==> src/rtl/nfc_status_poller.sv <==
// rtl/nfc_status_poller.sv - ReadStatus polling sequencer for one NAND way
//
// Repeatedly issues a ReadStatus command to the selected way, captures the
// first status byte returned, and stops when the ready bit (status[6]) is set.
// Between polls it idles for PollGap cycles. With NFC_POLL_TIMEOUT_EN defined
// the sequencer also gives up after MaxPolls reads and reports oTimeout.
//
// Ports:
//   iSystemClock, iReset          clock, asynchronous active-high reset
//   iPollValid/oPollReady         poll-request handshake
//   iPollWay/iPollEnhanced/
//   iPollRowAddr                  request payload, latched on acceptance
//   oOpcode..oCMDValid/iCMDReady  ReadStatus command toward the command block
//   oWaySelect                    latched way while busy, zero when idle
//   iCmdLastStep                  command block completion pulse
//   iReadData/iReadValid/
//   oReadReady                    status-byte stream (low byte is the status)
//   oDone/oStatus/oFail/
//   oTimeout/oPollCount           result, held until the next request
module nfc_status_poller #(
  parameter int NumberOfWays = 4,
  parameter int PollGap      = 16,
  parameter int MaxPolls     = 1024
) (
  input  logic                    iSystemClock,
  input  logic                    iReset,
  input  logic                    iPollValid,
  output logic                    oPollReady,
  input  logic [NumberOfWays-1:0] iPollWay,
  input  logic                    iPollEnhanced,
  input  logic [23:0]             iPollRowAddr,
  output logic [5:0]              oOpcode,
  output logic [4:0]              oTargetID,
  output logic [4:0]              oSourceID,
  output logic [31:0]             oAddress,
  output logic [15:0]             oLength,
  output logic                    oCMDValid,
  input  logic                    iCMDReady,
  output logic [NumberOfWays-1:0] oWaySelect,
  input  logic                    iCmdLastStep,
  input  logic [15:0]             iReadData,
  input  logic                    iReadValid,
  output logic                    oReadReady,
  output logic                    oDone,
  output logic [7:0]              oStatus,
  output logic                    oFail,
  output logic                    oTimeout,
  output logic [15:0]             oPollCount
);

`ifdef NFC_POLL_TIMEOUT_EN
  localparam logic TimeoutEnable = 1'b1;
`else
  localparam logic TimeoutEnable = 1'b0;
`endif
  localparam logic [15:0] PollLimit = 16'(MaxPolls);
  localparam logic [15:0] GapLast   = 16'(PollGap - 1);

  typedef enum logic [2:0] {
    sIdle,
    sIssue,
    sWait,
    sEval,
    sGap,
    sDone
  } state_t;

  state_t                  state;
  state_t                  nextState;
  logic [NumberOfWays-1:0] way;
  logic                    enhanced;
  logic [23:0]             rowAddr;
  logic                    dataSeen;
  logic                    lastSeen;
  logic [15:0]             gapCount;
  logic [15:0]             pollCount;
  logic [7:0]              status;
  logic                    fail;
  logic                    timeout;

  logic [15:0]             countInc;
  logic                    dataSeenNow;
  logic                    lastSeenNow;
  logic                    timeoutHit;
  logic                    unusedReadHigh;

  // Only the low byte of a status beat carries the status register.
  assign unusedReadHigh = ^iReadData[15:8];

  always_comb begin
    countInc    = (pollCount == 16'hFFFF) ? pollCount : pollCount + 16'd1;
    // Flags including the current cycle, so data and last-step arriving
    // together (or in either order) both leave WAIT exactly once.
    dataSeenNow = dataSeen | iReadValid;
    lastSeenNow = lastSeen | iCmdLastStep;
    timeoutHit  = TimeoutEnable && (countInc == PollLimit);

    nextState = state;
    case (state)
      sIdle:   if (iPollValid) nextState = sIssue;
      sIssue:  if (iCMDReady) nextState = sWait;
      sWait:   if (dataSeenNow && lastSeenNow) nextState = sEval;
      sEval:   nextState = (status[6] || timeoutHit) ? sDone : sGap;
      sGap:    if (gapCount == GapLast) nextState = sIssue;
      sDone:   nextState = sIdle;
      default: nextState = sIdle;
    endcase
  end

  always_ff @(posedge iSystemClock or posedge iReset) begin
    if (iReset) begin
      state <= sIdle;
    end else begin
      state <= nextState;
    end
  end

  always_ff @(posedge iSystemClock or posedge iReset) begin
    if (iReset) begin
      way       <= '0;
      enhanced  <= 1'b0;
      rowAddr   <= '0;
      dataSeen  <= 1'b0;
      lastSeen  <= 1'b0;
      gapCount  <= '0;
      pollCount <= '0;
      status    <= '0;
      fail      <= 1'b0;
      timeout   <= 1'b0;
    end else begin
      case (state)
        sIdle: begin
          if (iPollValid) begin
            way       <= iPollWay;
            enhanced  <= iPollEnhanced;
            rowAddr   <= iPollRowAddr;
            pollCount <= '0;
            status    <= '0;
            fail      <= 1'b0;
            timeout   <= 1'b0;
          end
        end
        sIssue: begin
          dataSeen <= 1'b0;
          lastSeen <= 1'b0;
        end
        sWait: begin
          // Keep the first beat; any further beats are drained and dropped.
          if (iReadValid && !dataSeen) status <= iReadData[7:0];
          dataSeen <= dataSeenNow;
          lastSeen <= lastSeenNow;
        end
        sEval: begin
          pollCount <= countInc;
          gapCount  <= '0;
          if (status[6]) begin
            fail <= status[0];
          end else if (timeoutHit) begin
            timeout <= 1'b1;
          end
        end
        sGap: begin
          gapCount <= gapCount + 16'd1;
        end
        default: begin
        end
      endcase
    end
  end

  assign oPollReady = (state == sIdle);
  assign oCMDValid  = (state == sIssue);
  assign oOpcode    = oCMDValid ? 6'b000111 : 6'b000000;
  assign oTargetID  = oCMDValid ? {4'b0010, enhanced} : 5'b00000;
  assign oSourceID  = 5'b00000;
  assign oLength    = oCMDValid ? 16'd1 : 16'd0;
  assign oAddress   = (oCMDValid && enhanced) ? {8'h00, rowAddr} : 32'd0;
  assign oWaySelect = (state == sIdle) ? '0 : way;
  assign oReadReady = (state == sWait);
  assign oDone      = (state == sDone);
  assign oStatus    = status;
  assign oFail      = fail;
  assign oTimeout   = timeout;
  assign oPollCount = pollCount;

endmodule

==> config.mk <==
export PLATFORM = ihp-sg13g2
export DESIGN_NAME = nfc_status_poller
export DESIGN_NICKNAME = d
export VERILOG_FILES = /design/src/rtl/nfc_status_poller.sv
export SDC_FILE = /design/constraint.sdc
export NUM_CORES = 1
export LEC_CHECK = 0
export ABC_AREA = 0
export BUFFER_PORTS_ARGS = -buffer_cell sg13g2_buf_1
export CAP_MARGIN = 15
export CORE_AREA = 30 30 157 254
export CTS_CLUSTER_DIAMETER = 30
export CTS_CLUSTER_SIZE = 5
export DETAILED_ROUTE_END_ITERATION = 8
export DIE_AREA = 0 0 187 284
export PLACE_DENSITY = 0.41
export SLEW_MARGIN = 20
export SYNTH_ARGS = -nofsm -noshare
export SYNTH_HDL_FRONTEND = slang
export SYNTH_SLANG_ARGS = --single-unit
==> constraint.sdc <==
create_clock -name iSystemClock -period 3.31 [get_ports iSystemClock]
set_input_delay 0.4965 -clock iSystemClock [delete_from_list [all_inputs] [get_ports iSystemClock]]
set_output_delay 0.4965 -clock iSystemClock [all_outputs]
set_load 0.1 [all_outputs]
Word-level counts from Yosys, hierarchy flattened. Cells that the tools add are included.

Mux-type cells: 23. Reduce and logical (&&, ||, !) cells: 14. Shift-type cells: 0. Bitwise logic cells: 2. Eq/ne operators: 14. Multiply operators: 0. $lt $le $gt $ge: 0. Add/subtract/negate cells: 2. Div/mod/pow operators: 0.

Operators by type and width (number): 16-bit case mux with 2 select lines (2); 16-bit by 1-bit adder with 16-bit output (second input constant) (2); 16-bit 2-to-1 mux (2); 24-bit 2-to-1 mux (1); 3-bit 2-to-1 mux (6); 16-bit == test (second input constant) (1); 16-bit by 4-bit == test with 1-bit output (second input constant) (1); 8-bit 2-to-1 mux (2); 8-bit case mux with 2 select lines (1); 3-bit case mux with 5 select lines (1); 3-bit AND reduction (3); 2-bit inequality test (second input constant) (4); 2-bit nonzero test (4); 3-bit by 2-bit == test with 1-bit output (second input constant) (2); 3-bit == test (second input constant) (2); 2-bit by 1-bit inequality test with 1-bit output (second input constant) (3); 1-bit case mux with 2 select lines (3); 1-bit 2-to-1 mux (4); 4-bit 2-to-1 mux (1); 4-bit AND reduction (1); 3-bit by 1-bit == test with 1-bit output (second input constant) (1); 1-bit logical AND (3); 3-bit zero test (1); 1-bit bitwise OR (2); other kinds (2) (2).

Output and inout port bits: 98. Flip-flop bits (word level): 75. Logic and storage cells: 65. Memory bits (writable): 0. Bits of input ports: 51. ROM bits: 0. Bits in latches: 0. Memories kept: 0.

Logic depth before layout (Yosys ltp). Gate-level depths: netlist of run 1.

Word-level depth: 4. Depth in mapped cells: 7. Mapped depth without buffers: 5.

Worst setup path before layout of run 1. No wires, ideal clock.

Kind: reg2out. Start: reg state[0]. End: out oAddress[14]. Cell stages (with the launch flop): 7. Slack: 0.321 ns. Data arrival time: 2.493 ns. Buffers on the path: 2. Cells stage by stage: dfrbpq_1 > inv_1 > nor3_1 > and2_1 > buf_2 > buf_2 > and2_1.

Word-level cells in the longest chain between the ends: 3.

RTL lines: start, declared (line 68) `state_t state;`; start signal, assigned (line 112) `state <= sIdle;`; start signal, assigned (line 114) `state <= nextState;`; 3-bit by 1-bit == test with 1-bit output (line 172) `assign oCMDValid = (state == sIssue);`; via oCMDValid (line 37) `output logic oCMDValid,`; 1-bit logical AND (line 177) `assign oAddress = (oCMDValid && enhanced) ? {8'h00, rowAddr} : 32'd0;`; 24-bit 2-to-1 mux (line 177); end, declared (line 35) `output logic [31:0] oAddress,`.

The timed path passes the listed nets, and every way through them passes these cells.

Final worst setup path of run 1.
Start: reg state[0]. End: out oAddress[10].

Word-level cells in the longest chain between the ends: 3.

RTL lines (line): 3-bit by 1-bit == test with 1-bit output (172); 1-bit logical AND (177); 24-bit 2-to-1 mux (177).

Every way passes these cells.

==> results of run 1 <==
==> cells in the final DEF (no fill, tap or decap), drive strengths merged, types with 16 or more instances in the layout <==
cell and n:
a21oi 19, and2 39, buf 151, dfrbpq 75
inv 25, mux2 48, nand2 16, nor2 21
o21ai 17, tielo 35
==> per-layer routing <==
layer   global-route usage [%]  wire [um]  vias to the layer above
Metal1                       -          -                     1547
Metal2                    10.5       8590                     1287
Metal3                    7.06       7800                       19
Metal4                       0        143                        0
Metal5                       0          0                        -
==> critical path, delay by kind of cell, from the launching register on <==
family,cells,cell delay (ps)
buffers and inverters,4,840
AND/OR/NAND/NOR,3,450
flip-flops,1,250
==> cell families (layout without fill, tap and decap cells) <==
group | after synthesis | in the layout
flops | 75 | 75
buf+inv | 75 | 176
other cells | 1 | 35
mux | 48 | 48
compound gates | 46 | 46
simple gates | 129 | 129
xor+xnor | 5 | 5
==> area by class of cell <==
class / instances / area (sq um) / share of cell area [%]
Tie cell: 35 / 254 / 3.01
Sequential cell: 75 / 3670 / 43.5
Timing Repair Buffer: 134 / 973 / 11.5
Multi-Input combinational cell: 228 / 2660 / 31.5
Clock inverter: 5 / 27.2 / 0.322
Clock buffer: 17 / 749 / 8.87
Inverter: 20 / 109 / 1.29
==> how the worst max path moves through the flow <==
stage	endpoint	cells after the start
final	oAddress[10]	7
after floorplan	oAddress[14]	6
after global placement	oAddress[10]	7
after CTS	oAddress[10]	7
after detailed placement	oAddress[10]	7
after global routing	oAddress[16]	7
==> registers in the layout, summed over array words and instances (netlist names) <==
name        cells
state           3
lastSeen        1
enhanced        1
oFail           1
way             4
rowAddr        24
dataSeen        1
oPollCount     16
gapCount       16
oStatus         8
==> per-stage QoR <==
stage / total power [mW] / cells / hold WS, ps
after detailed placement: 3.39 / 492 / 281
after floorplan: 3.12 / 413 / 263
after global routing: 4.58 / 514 / 323
final: 4.39 / 514 / 290
after CTS: 4.45 / 514 / 291
after global placement: 3.38 / 492 / 280
==> where the power goes <==
| group | internal [mW] | switching (mW) | total [mW] |
|---|---|---|---|
| sequential | 1.62 | 0.109 | 1.73 |
| combinational | 0.375 | 1.25 | 1.62 |
| clock | 0.727 | 0.314 | 1.04 |
==> flow_summary_export.csv, run 1 <==
group,metric,value,unit
run_status,status,"complete, but fails checks",
run_status,violations,"max-fanout violations",
final_layout,stdcell_area,8450,sq um
routing,drtAntennaViolNets,0,
floorplanning,rows,59,
worst_setup_path,rr_startpoint,"state[2]",
synthesis,ys_types,36,
synthesis,yosysWarningCount,1,
final_layout,antennaDiodeCount,0,
routing,drt_iter0_markers,80,
timing,rsz0062_at_grt,"no",
floorplanning,ios,149,
final_layout,layout.nets,562,
routing,drt_pre_antenna_iters,4,
synthesis,synthMuxAreaShare,12.6,%
timing,post-route-min-period,2330,ps
global_route,grt_pass1_wl,24400,um
synthesis,synth-compound-area-share,6.73,%
final_layout,area_growth,22.4,%
worst_setup_path,cp_cell_sequence,"inv_1 -> nor3_1 -> and2_1 -> buf_1 -> buf_1 -> and2_1 -> buf_1",
worst_hold_path,hold_path_class,"reg2reg",
timing,finalMaxSlewViolations,0,
timing,setup_ws,977,ps
routing,wl_per_cell,32.2,um
place,place_ws,1240,ps
clock_network,clock_latency,300,ps
global_route,grt-ovfl-total,0,
place,io_buffers,105,
clock_network,cts_tree,"built",
timing,drv_fanout,1,
synthesis,yosysMostFrequentCell,"dfrbpq_1",
clock_network,hold_buffers,0,
routing,wl,16500,um
final_layout,drive_gt1_share,5.45,%
synthesis,yosysTopAreaCell,"dfrbpq_1",
clock_network,root_buffer,"buf_8",
timing,setup_viol,0,
synthesis,synth_common_cells,"75 x dfrbpq_1, 48 x mux2_1, 44 x buf_1",
synthesis,syn_avg_cell_area,18.2,sq um
final_layout,post-route-util,29.9,%
worst_setup_path,cp.required,2810,ps
worst_setup_path,crit_arrival,1840,ps
place,dpl_cell_area,7670,sq um
worst_setup_path,crit_slowest_cell,"buf_1",
worst_hold_path,hold_start,"lastSeen",
global_route,grt_pass1_vias,3156,
routing,viasPerCell,5.55,
worst_setup_path,worstReg2RegEnd,"oStatus[0]",
synthesis,ys_seq_area_share,53.2,%
place,gp_congestion,0.573,
place,place_hpwl,13600,um
synthesis,synth.area.top_cells,"dfrbpq_1 53%, mux2_1 13%, and2_1 5.1%",
floorplanning,initial_core_util,24.4,%
timing,slew_headroom,77.8,%
floorplanning,dieHeight,284,um
worst_setup_path,crit_fanout,8,
timing,max_freq,429,MHz
worst_setup_path,critPathLaunchType,"register",
floorplanning,die_x,187,um
routing,dr_total_vias,2853,
timing,fin_setup_tns,0,ps
worst_hold_path,min_to,"lastSeen",
global_route,grt_use_total,4.32,%
worst_setup_path,crit_start,"state[0]",
floorplanning,dieArea,53100,sq um
job,maxCapViolations,0,
worst_setup_path,endpoint_kind,"primary output",
timing,post-route-period-util,70.5,%
worst_setup_path,cpPeakStageDelay,350,ps
synthesis,ys_ff_latch,75,
synthesis,yosys.area.top_type_share,53.2,%
clock_network,cts_num_sinks,75,
worst_setup_path,worstSetupPathType,"reg2out",
global_route,antenna_found_initial,0,
clock_network,path_clk_slew,30,ps
worst_setup_path,r2r_cells,5,
routing,drc,0,
power_and_ir_drop,leakage,1280,nW
clock_network,cts_post_setup_buffers_inserted,0,
final_layout,nFillCells,1905,
worst_setup_path,critPathMostFrequentCell,"buf_1",
worst_hold_path,whs_path_depth,2,
power_and_ir_drop,peakVddDrop,3750,uV
power_and_ir_drop,powerDensity,520,nW/um^2
global_route,grt_max_degree,17,
synthesis,netlist_instances,379,
synthesis,synth_comb_area_leader,"simple AND/OR/NAND/NOR gates",
floorplanning,tapCellCount,0,
clock_network,cts-resized-gates,0,
synthesis,synth_xor_area_share,1.05,%
synthesis,synth_area,6900,sq um
synthesis,yosys.area_share.simple,18.1,%
timing,hold_violations,0,
timing,tightest_slew,558,ps
synthesis,synth_top_flop_cell,"dfrbpq_1",
timing,skew,15.0,ps
clock_network,clockBufferDepth,2,
worst_setup_path,rrSetupSlack,1690,ps
floorplanning,core,28300,sq um
clock_network,numCtsBuffers,17,
clock_network,htreeDepth,4,
Power figures use the tool's default switching activity.
==> run 2, diff against run 1 <==
Settings changed: PLACE_DENSITY 0.41 to 0.42.
Clock period 3.31 ns to 2 ns, I/O delays scaled along.
==> run 2 against run 1 <==
Compared with the run above:
- the run still ends with max-fanout violations unresolved
- core utilization is 0.85 points higher
- die area stayed put
- sequential power is 66% higher
- sequential share of layout area is 1.2 points lower
- critical path depth is 1 lower
- global-route usage hardly changed
- cell count is 1.4% higher
- non-clock buffer count is 7 higher
- setup slack worse by 770 ps
- final area is 2.8% higher
- combinational power is 73% higher
- power is 68% higher
==> flow_summary_export.csv, run 2 (synthesized netlist as in run 1, its figures left out) <==
group,metric,value,unit
global_route,grt_pass1_wl,24100,um
final_layout,layout_common_cells,"116 x buf_1, 75 x dfrbpq_1, 48 x mux2_1",
timing,hold_violations,0,
routing,wl,16900,um
floorplanning,dieArea,53100,sq um
final_layout,nFillCells,1902,
routing,drc,0,
global_route,grt_max_degree,17,
timing,post-route-min-period,1790,ps
timing,finalMaxSlewViolations,0,
run_status,violations,"max-fanout violations",
global_route,grt_use_total,4.34,%
timing,skew,11.6,ps
worst_hold_path,hold_path_class,"in2reg",
place,dpl_cell_area,7910,sq um
worst_setup_path,crit_slowest_cell,"dfrbpq_1",
worst_setup_path,rr_startpoint,"oPollCount[7]",
clock_network,cts_num_sinks,75,
final_layout,post-route-util,30.7,%
global_route,grt-ovfl-total,0,
routing,dr_total_vias,2878,
final_layout,area_growth,25.9,%
timing,fin_setup_tns,0,ps
clock_network,path_clk_slew,30,ps
power_and_ir_drop,power,7.37,mW
worst_setup_path,crit_start,"state[2]",
clock_network,hold_buffers,0,
routing,drt_iter0_markers,118,
timing,max_freq,558,MHz
power_and_ir_drop,power_switching,2.76,mW
power_and_ir_drop,power_frac_comb,37.9,%
timing,post-route-period-util,89.7,%
power_and_ir_drop,powerDensity,849,nW/um^2
timing,setup_viol,0,
clock_network,clock_latency,300,ps
clock_network,numCtsBuffers,17,
routing,drt_pre_antenna_iters,4,
place,gp_congestion,0.577,
worst_setup_path,endpoint_kind,"primary output",
floorplanning,die_x,187,um
power_and_ir_drop,seq_power_share,38.9,%
clock_network,cts_post_setup_buffers_inserted,0,
final_layout,mostFrequentLayoutCell,"buf_1",
job,maxCapViolations,0,
timing,drv_fanout,1,
clock_network,clockBufferDepth,2,
floorplanning,initial_core_util,24.4,%
floorplanning,dieHeight,284,um
floorplanning,rows,59,
worst_setup_path,rrSetupSlack,530,ps
final_layout,layout.nets,569,
worst_setup_path,critPathLaunchType,"register",
final_layout,largest_reg_flops,24,
final_layout,antennaDiodeCount,0,
place,place_hpwl,14000,um
global_route,antenna_found_initial,0,
worst_setup_path,cp.required,1700,ps
power_and_ir_drop,p_int,4.61,mW
timing,tightest_slew,479,ps
clock_network,htreeDepth,4,
worst_setup_path,cp_cell_sequence,"buf_1 -> nor3_2 -> and2_1 -> buf_1 -> and2_1 -> buf_2",
worst_setup_path,worstReg2RegEnd,"oPollCount[11]",
final_layout,drive_gt1_share,12.1,%
run_status,status,"complete, but fails checks",
final_layout,stdcell_area,8690,sq um
global_route,grt_pass1_vias,3154,
final_layout,largest_register,"rowAddr",
worst_setup_path,worstSetupPathType,"reg2out",
timing,slew_headroom,80.9,%
clock_network,cts-resized-gates,0,
timing,setup_ws,207,ps
routing,viasPerCell,5.52,
floorplanning,ios,149,
floorplanning,tapCellCount,0,
worst_setup_path,r2r_cells,6,
power_and_ir_drop,swShare,37.5,%
worst_setup_path,crit_fanout,7,
power_and_ir_drop,p_clk_share,23.2,%
final_layout,regArea,3670,sq um
power_and_ir_drop,peakVddDrop,13900,uV
worst_setup_path,crit_arrival,1490,ps
clock_network,root_buffer,"buf_8",
place,io_buffers,105,
clock_network,cts_tree,"built",
worst_setup_path,crit_end,"oAddress[12]",
floorplanning,core,28300,sq um
routing,wl_per_cell,32.3,um
final_layout,multi_input_area,2680,sq um
routing,drtAntennaViolNets,0,
worst_setup_path,cpPeakStageDelay,220,ps
power_and_ir_drop,leakage,1270,nW
timing,rsz0062_at_grt,"no",
place,place_ws,473,ps
==> run 2: changes by cell type in the layout (fill, tap and decap cells not counted), sizes merged <==
cell,before,now
buf,151,158
==> run 2: worst max-delay path: cells and delay by family, from the launching register on <==
kind                   cells  cell delay (ps)
and+or+nand+nor            3              430
DFF                        1              220
buffers and inverters      3              540
==> run 2: stage by stage <==
| step | hold slack, ps | instances |
|---|---|---|
| floorplan | 263 | 413 |
| global placement | 279 | 499 |
| detailed placement | 282 | 499 |
| CTS | 165 | 521 |
| global route | 153 | 521 |
| finish | 191 | 521 |
==> run 2: layout make-up <==
| class | count | area share, % |
|---|---|---|
| tie cells | 35 | 2.92 |
| inverters | 20 | 1.25 |
| clock inverters | 5 | 0.313 |
| repair buffers | 141 | 13.7 |
| flip-flops and latches | 75 | 42.3 |
| clock buffers | 17 | 8.63 |
| multi-input cells | 228 | 30.9 |
==> run 2: how the worst min path moves through the flow <==
| stage | start | endpoint | depth (start not counted) | slack, ps |
|---|---|---|---|---|
| global route | iPollRowAddr[21] | rowAddr[21] | 2 | 150 |
| floorplan | lastSeen | lastSeen | 2 | 260 |
| global placement | lastSeen | lastSeen | 2 | 280 |
| detailed placement | lastSeen | lastSeen | 2 | 280 |
| finish | iPollRowAddr[23] | rowAddr[23] | 2 | 190 |
| CTS | iPollRowAddr[21] | rowAddr[21] | 2 | 170 |
==> run 2: power by group through the flow <==
| stage | clock network (mW) | registers, mW | logic (mW) |
|---|---|---|---|
| 5_1_grt | 1.81 | 2.90 | 2.95 |
| 6_report | 1.71 | 2.87 | 2.80 |
| 3_3_place_gp | 0 | 2.88 | 2.83 |
| 3_5_place_dp | 0 | 2.89 | 2.84 |
| 2_1_floorplan | 0 | 3.17 | 2.01 |
| 4_1_cts | 1.75 | 2.87 | 2.85 |
==> run 2: per-layer routing <==
metal | vias up | global-route usage (%) | routed length (um)
Metal2 | 1288 | 10.7 | 9130
Metal1 | 1568 | - | -
Metal4 | 0 | 0 | 67
Metal3 | 22 | 6.99 | 7650
Metal5 | - | 0 | 0
==> run 3, diff against run 2 <==
Settings changed: CORE_AREA 30 30 157 254 to 30 30 125 198, CTS_BUF_LIST set to sg13g2_buf_4 sg13g2_buf_8 sg13g2_buf_16, DIE_AREA 0 0 187 284 to 0 0 155 228, PLACE_DENSITY 0.42 to 0.71.
==> run 3 against run 2 <==
Compared with the run above:
- largest power group is now combinational cells
- global-route usage is 1.9 points higher
- combinational power is 3% higher
- non-clock buffer count is 6 lower
- first-iteration DRC count is 12% higher
- the flow still finishes with violations (max-fanout violations)
- critical endpoint is now oTargetID[0]
- final area is 1.2% higher
- routed wire length is 8.1% lower
- power is 1.2% higher
- die area is 33% lower
- sequential cell count stayed put
==> flow_summary_export.csv, run 3 (synthesized netlist as in run 1, its figures left out) <==
group,metric,value,unit
final_layout,regArea,3670,sq um
routing,wl_per_cell,30.1,um
floorplanning,rows,44,
final_layout,layout.nets,563,
run_status,status,"complete, but fails checks",
place,place_hpwl,12700,um
floorplanning,dieArea,35300,sq um
power_and_ir_drop,leakage,502,nW
final_layout,nFillCells,818,
worst_setup_path,cp_cell_sequence,"inv_1 -> nor3_2 -> and2_1 -> buf_1 -> buf_2 -> buf_2",
worst_setup_path,rr_startpoint,"state[2]",
clock_network,root_buffer,"buf_8",
global_route,grt_pass1_wl,23400,um
routing,wl,15500,um
worst_setup_path,crit_fanout,8,
clock_network,clock_latency,300,ps
worst_setup_path,cpPeakStageDelay,260,ps
place,io_buffers,105,
clock_network,path_clk_slew,30,ps
clock_network,numCtsBuffers,17,
job,maxCapViolations,0,
timing,whs,190,ps
timing,hold_violations,0,
routing,viasPerCell,5.74,
timing,finalMaxSlewViolations,0,
final_layout,largest_reg_flops,24,
global_route,antenna_found_initial,0,
power_and_ir_drop,peakVddDrop,8730,uV
final_layout,largest_register,"rowAddr",
timing,post-route-min-period,1860,ps
global_route,grt_max_degree,17,
worst_setup_path,cp_num_buf_inv,4,
timing,drv_fanout,1,
worst_hold_path,hold_start,"iPollRowAddr[5]",
worst_setup_path,cp.required,1700,ps
clock_network,cts_tree,"built",
floorplanning,die_x,155,um
timing,slew_headroom,77.7,%
final_layout,final_cell_count_no_fill,515,
clock_network,cts_num_sinks,75,
worst_setup_path,critPathMostFrequentCell,"buf_2",
worst_hold_path,hold_path_class,"in2reg",
final_layout,mostFrequentLayoutCell,"buf_1",
clock_network,clockBufferDepth,2,
place,gp_congestion,0.599,
worst_setup_path,rrSetupSlack,450,ps
place,dp.cells,493,
clock_network,htreeDepth,4,
worst_setup_path,crit_slowest_cell,"dfrbpq_1",
final_layout,area_growth,27.3,%
global_route,grt-ovfl-total,0,
routing,dr_total_vias,2954,
worst_setup_path,critPathLaunchType,"register",
global_route,grt_use_total,6.24,%
global_route,grt_pass1_vias,3159,
timing,skew,7.40,ps
final_layout,multi_input_area,2680,sq um
timing,post-route-period-util,93.0,%
timing,max_freq,537,MHz
routing,drtAntennaViolNets,0,
routing,drt_pre_antenna_iters,4,
worst_setup_path,worstReg2RegEnd,"oStatus[4]",
worst_setup_path,r2r_cells,6,
worst_hold_path,whs_path_depth,2,
floorplanning,initial_core_util,43.9,%
power_and_ir_drop,power,7.46,mW
timing,setup_viol,0,
worst_setup_path,cp_top_family,"buffers and inverters",
final_layout,drive_gt1_share,12.8,%
final_layout,layout_common_cells,"107 x buf_1, 75 x dfrbpq_1, 48 x mux2_1",
power_and_ir_drop,powerDensity,849,nW/um^2
final_layout,post-route-util,55.9,%
final_layout,antennaDiodeCount,0,
floorplanning,ios,149,
routing,drc,0,
worst_setup_path,crit_arrival,1560,ps
run_status,violations,"max-fanout violations",
worst_setup_path,worstSetupPathType,"reg2out",
floorplanning,core,15700,sq um
clock_network,cts_post_setup_buffers_inserted,0,
routing,drt_iter0_markers,132,
worst_setup_path,crit_start,"state[0]",
timing,rsz0062_at_grt,"no",
floorplanning,dieHeight,228,um
floorplanning,tapCellCount,0,
timing,tightest_slew,560,ps
worst_setup_path,endpoint_kind,"primary output",
worst_hold_path,min_to,"rowAddr[5]",
==> run 3: cell types whose count changed in the layout (fill, tap and decap cells not counted), sizes merged <==
cell and delta:
buf -6
==> run 3: layout make-up <==
type | count | area share [%]
Clock buffer | 17 | 8.53
Tie cell | 35 | 2.89
Inverter | 20 | 1.24
Timing Repair Buffer | 135 | 14.7
Sequential cell | 75 | 41.8
Multi-Input combinational cell | 228 | 30.5
Clock inverter | 5 | 0.310
==> run 3: per-layer routing <==
| layer | global-route usage (%) | up-vias | wire, um |
|---|---|---|---|
| Metal2 | 14.6 | 1335 | 7360 |
| Metal5 | 0 | - | 0 |
| Metal1 | - | 1567 | - |
| Metal3 | 10.7 | 52 | 7870 |
| Metal4 | 0 | 0 | 248 |
==> run 3: repair_timing <==
item	4_1_cts	5_1_grt
hold buffers	0	0
setup endpoints to repair	0	8
resized for setup	0	1
==> run 3: power by group <==
group / switching, mW / internal, mW
clock: 0.491 / 1.20
combinational: 2.09 / 0.803
sequential: 0.195 / 2.68
total: 2.77 / 4.69
==> run 3: worst max-delay path by stage <==
stage                   end  depth (start not counted)
2_1_floorplan  oAddress[10]                          6
3_3_place_gp   oTargetID[0]                          6
3_5_place_dp   oTargetID[0]                          6
4_1_cts        oTargetID[0]                          6
5_1_grt        oAddress[17]                          7
6_report       oTargetID[0]                          6
==> run 3: stage by stage <==
stage               cell area (sq um)  setup TNS (ps)  setup slack, ps
finish                           8790               0              139
global route                     8790               0             11.8
CTS                              8790               0             79.1
detailed placement               8010               0              412
global placement                 8010               0              441
floorplan                        7180            -514            -51.4
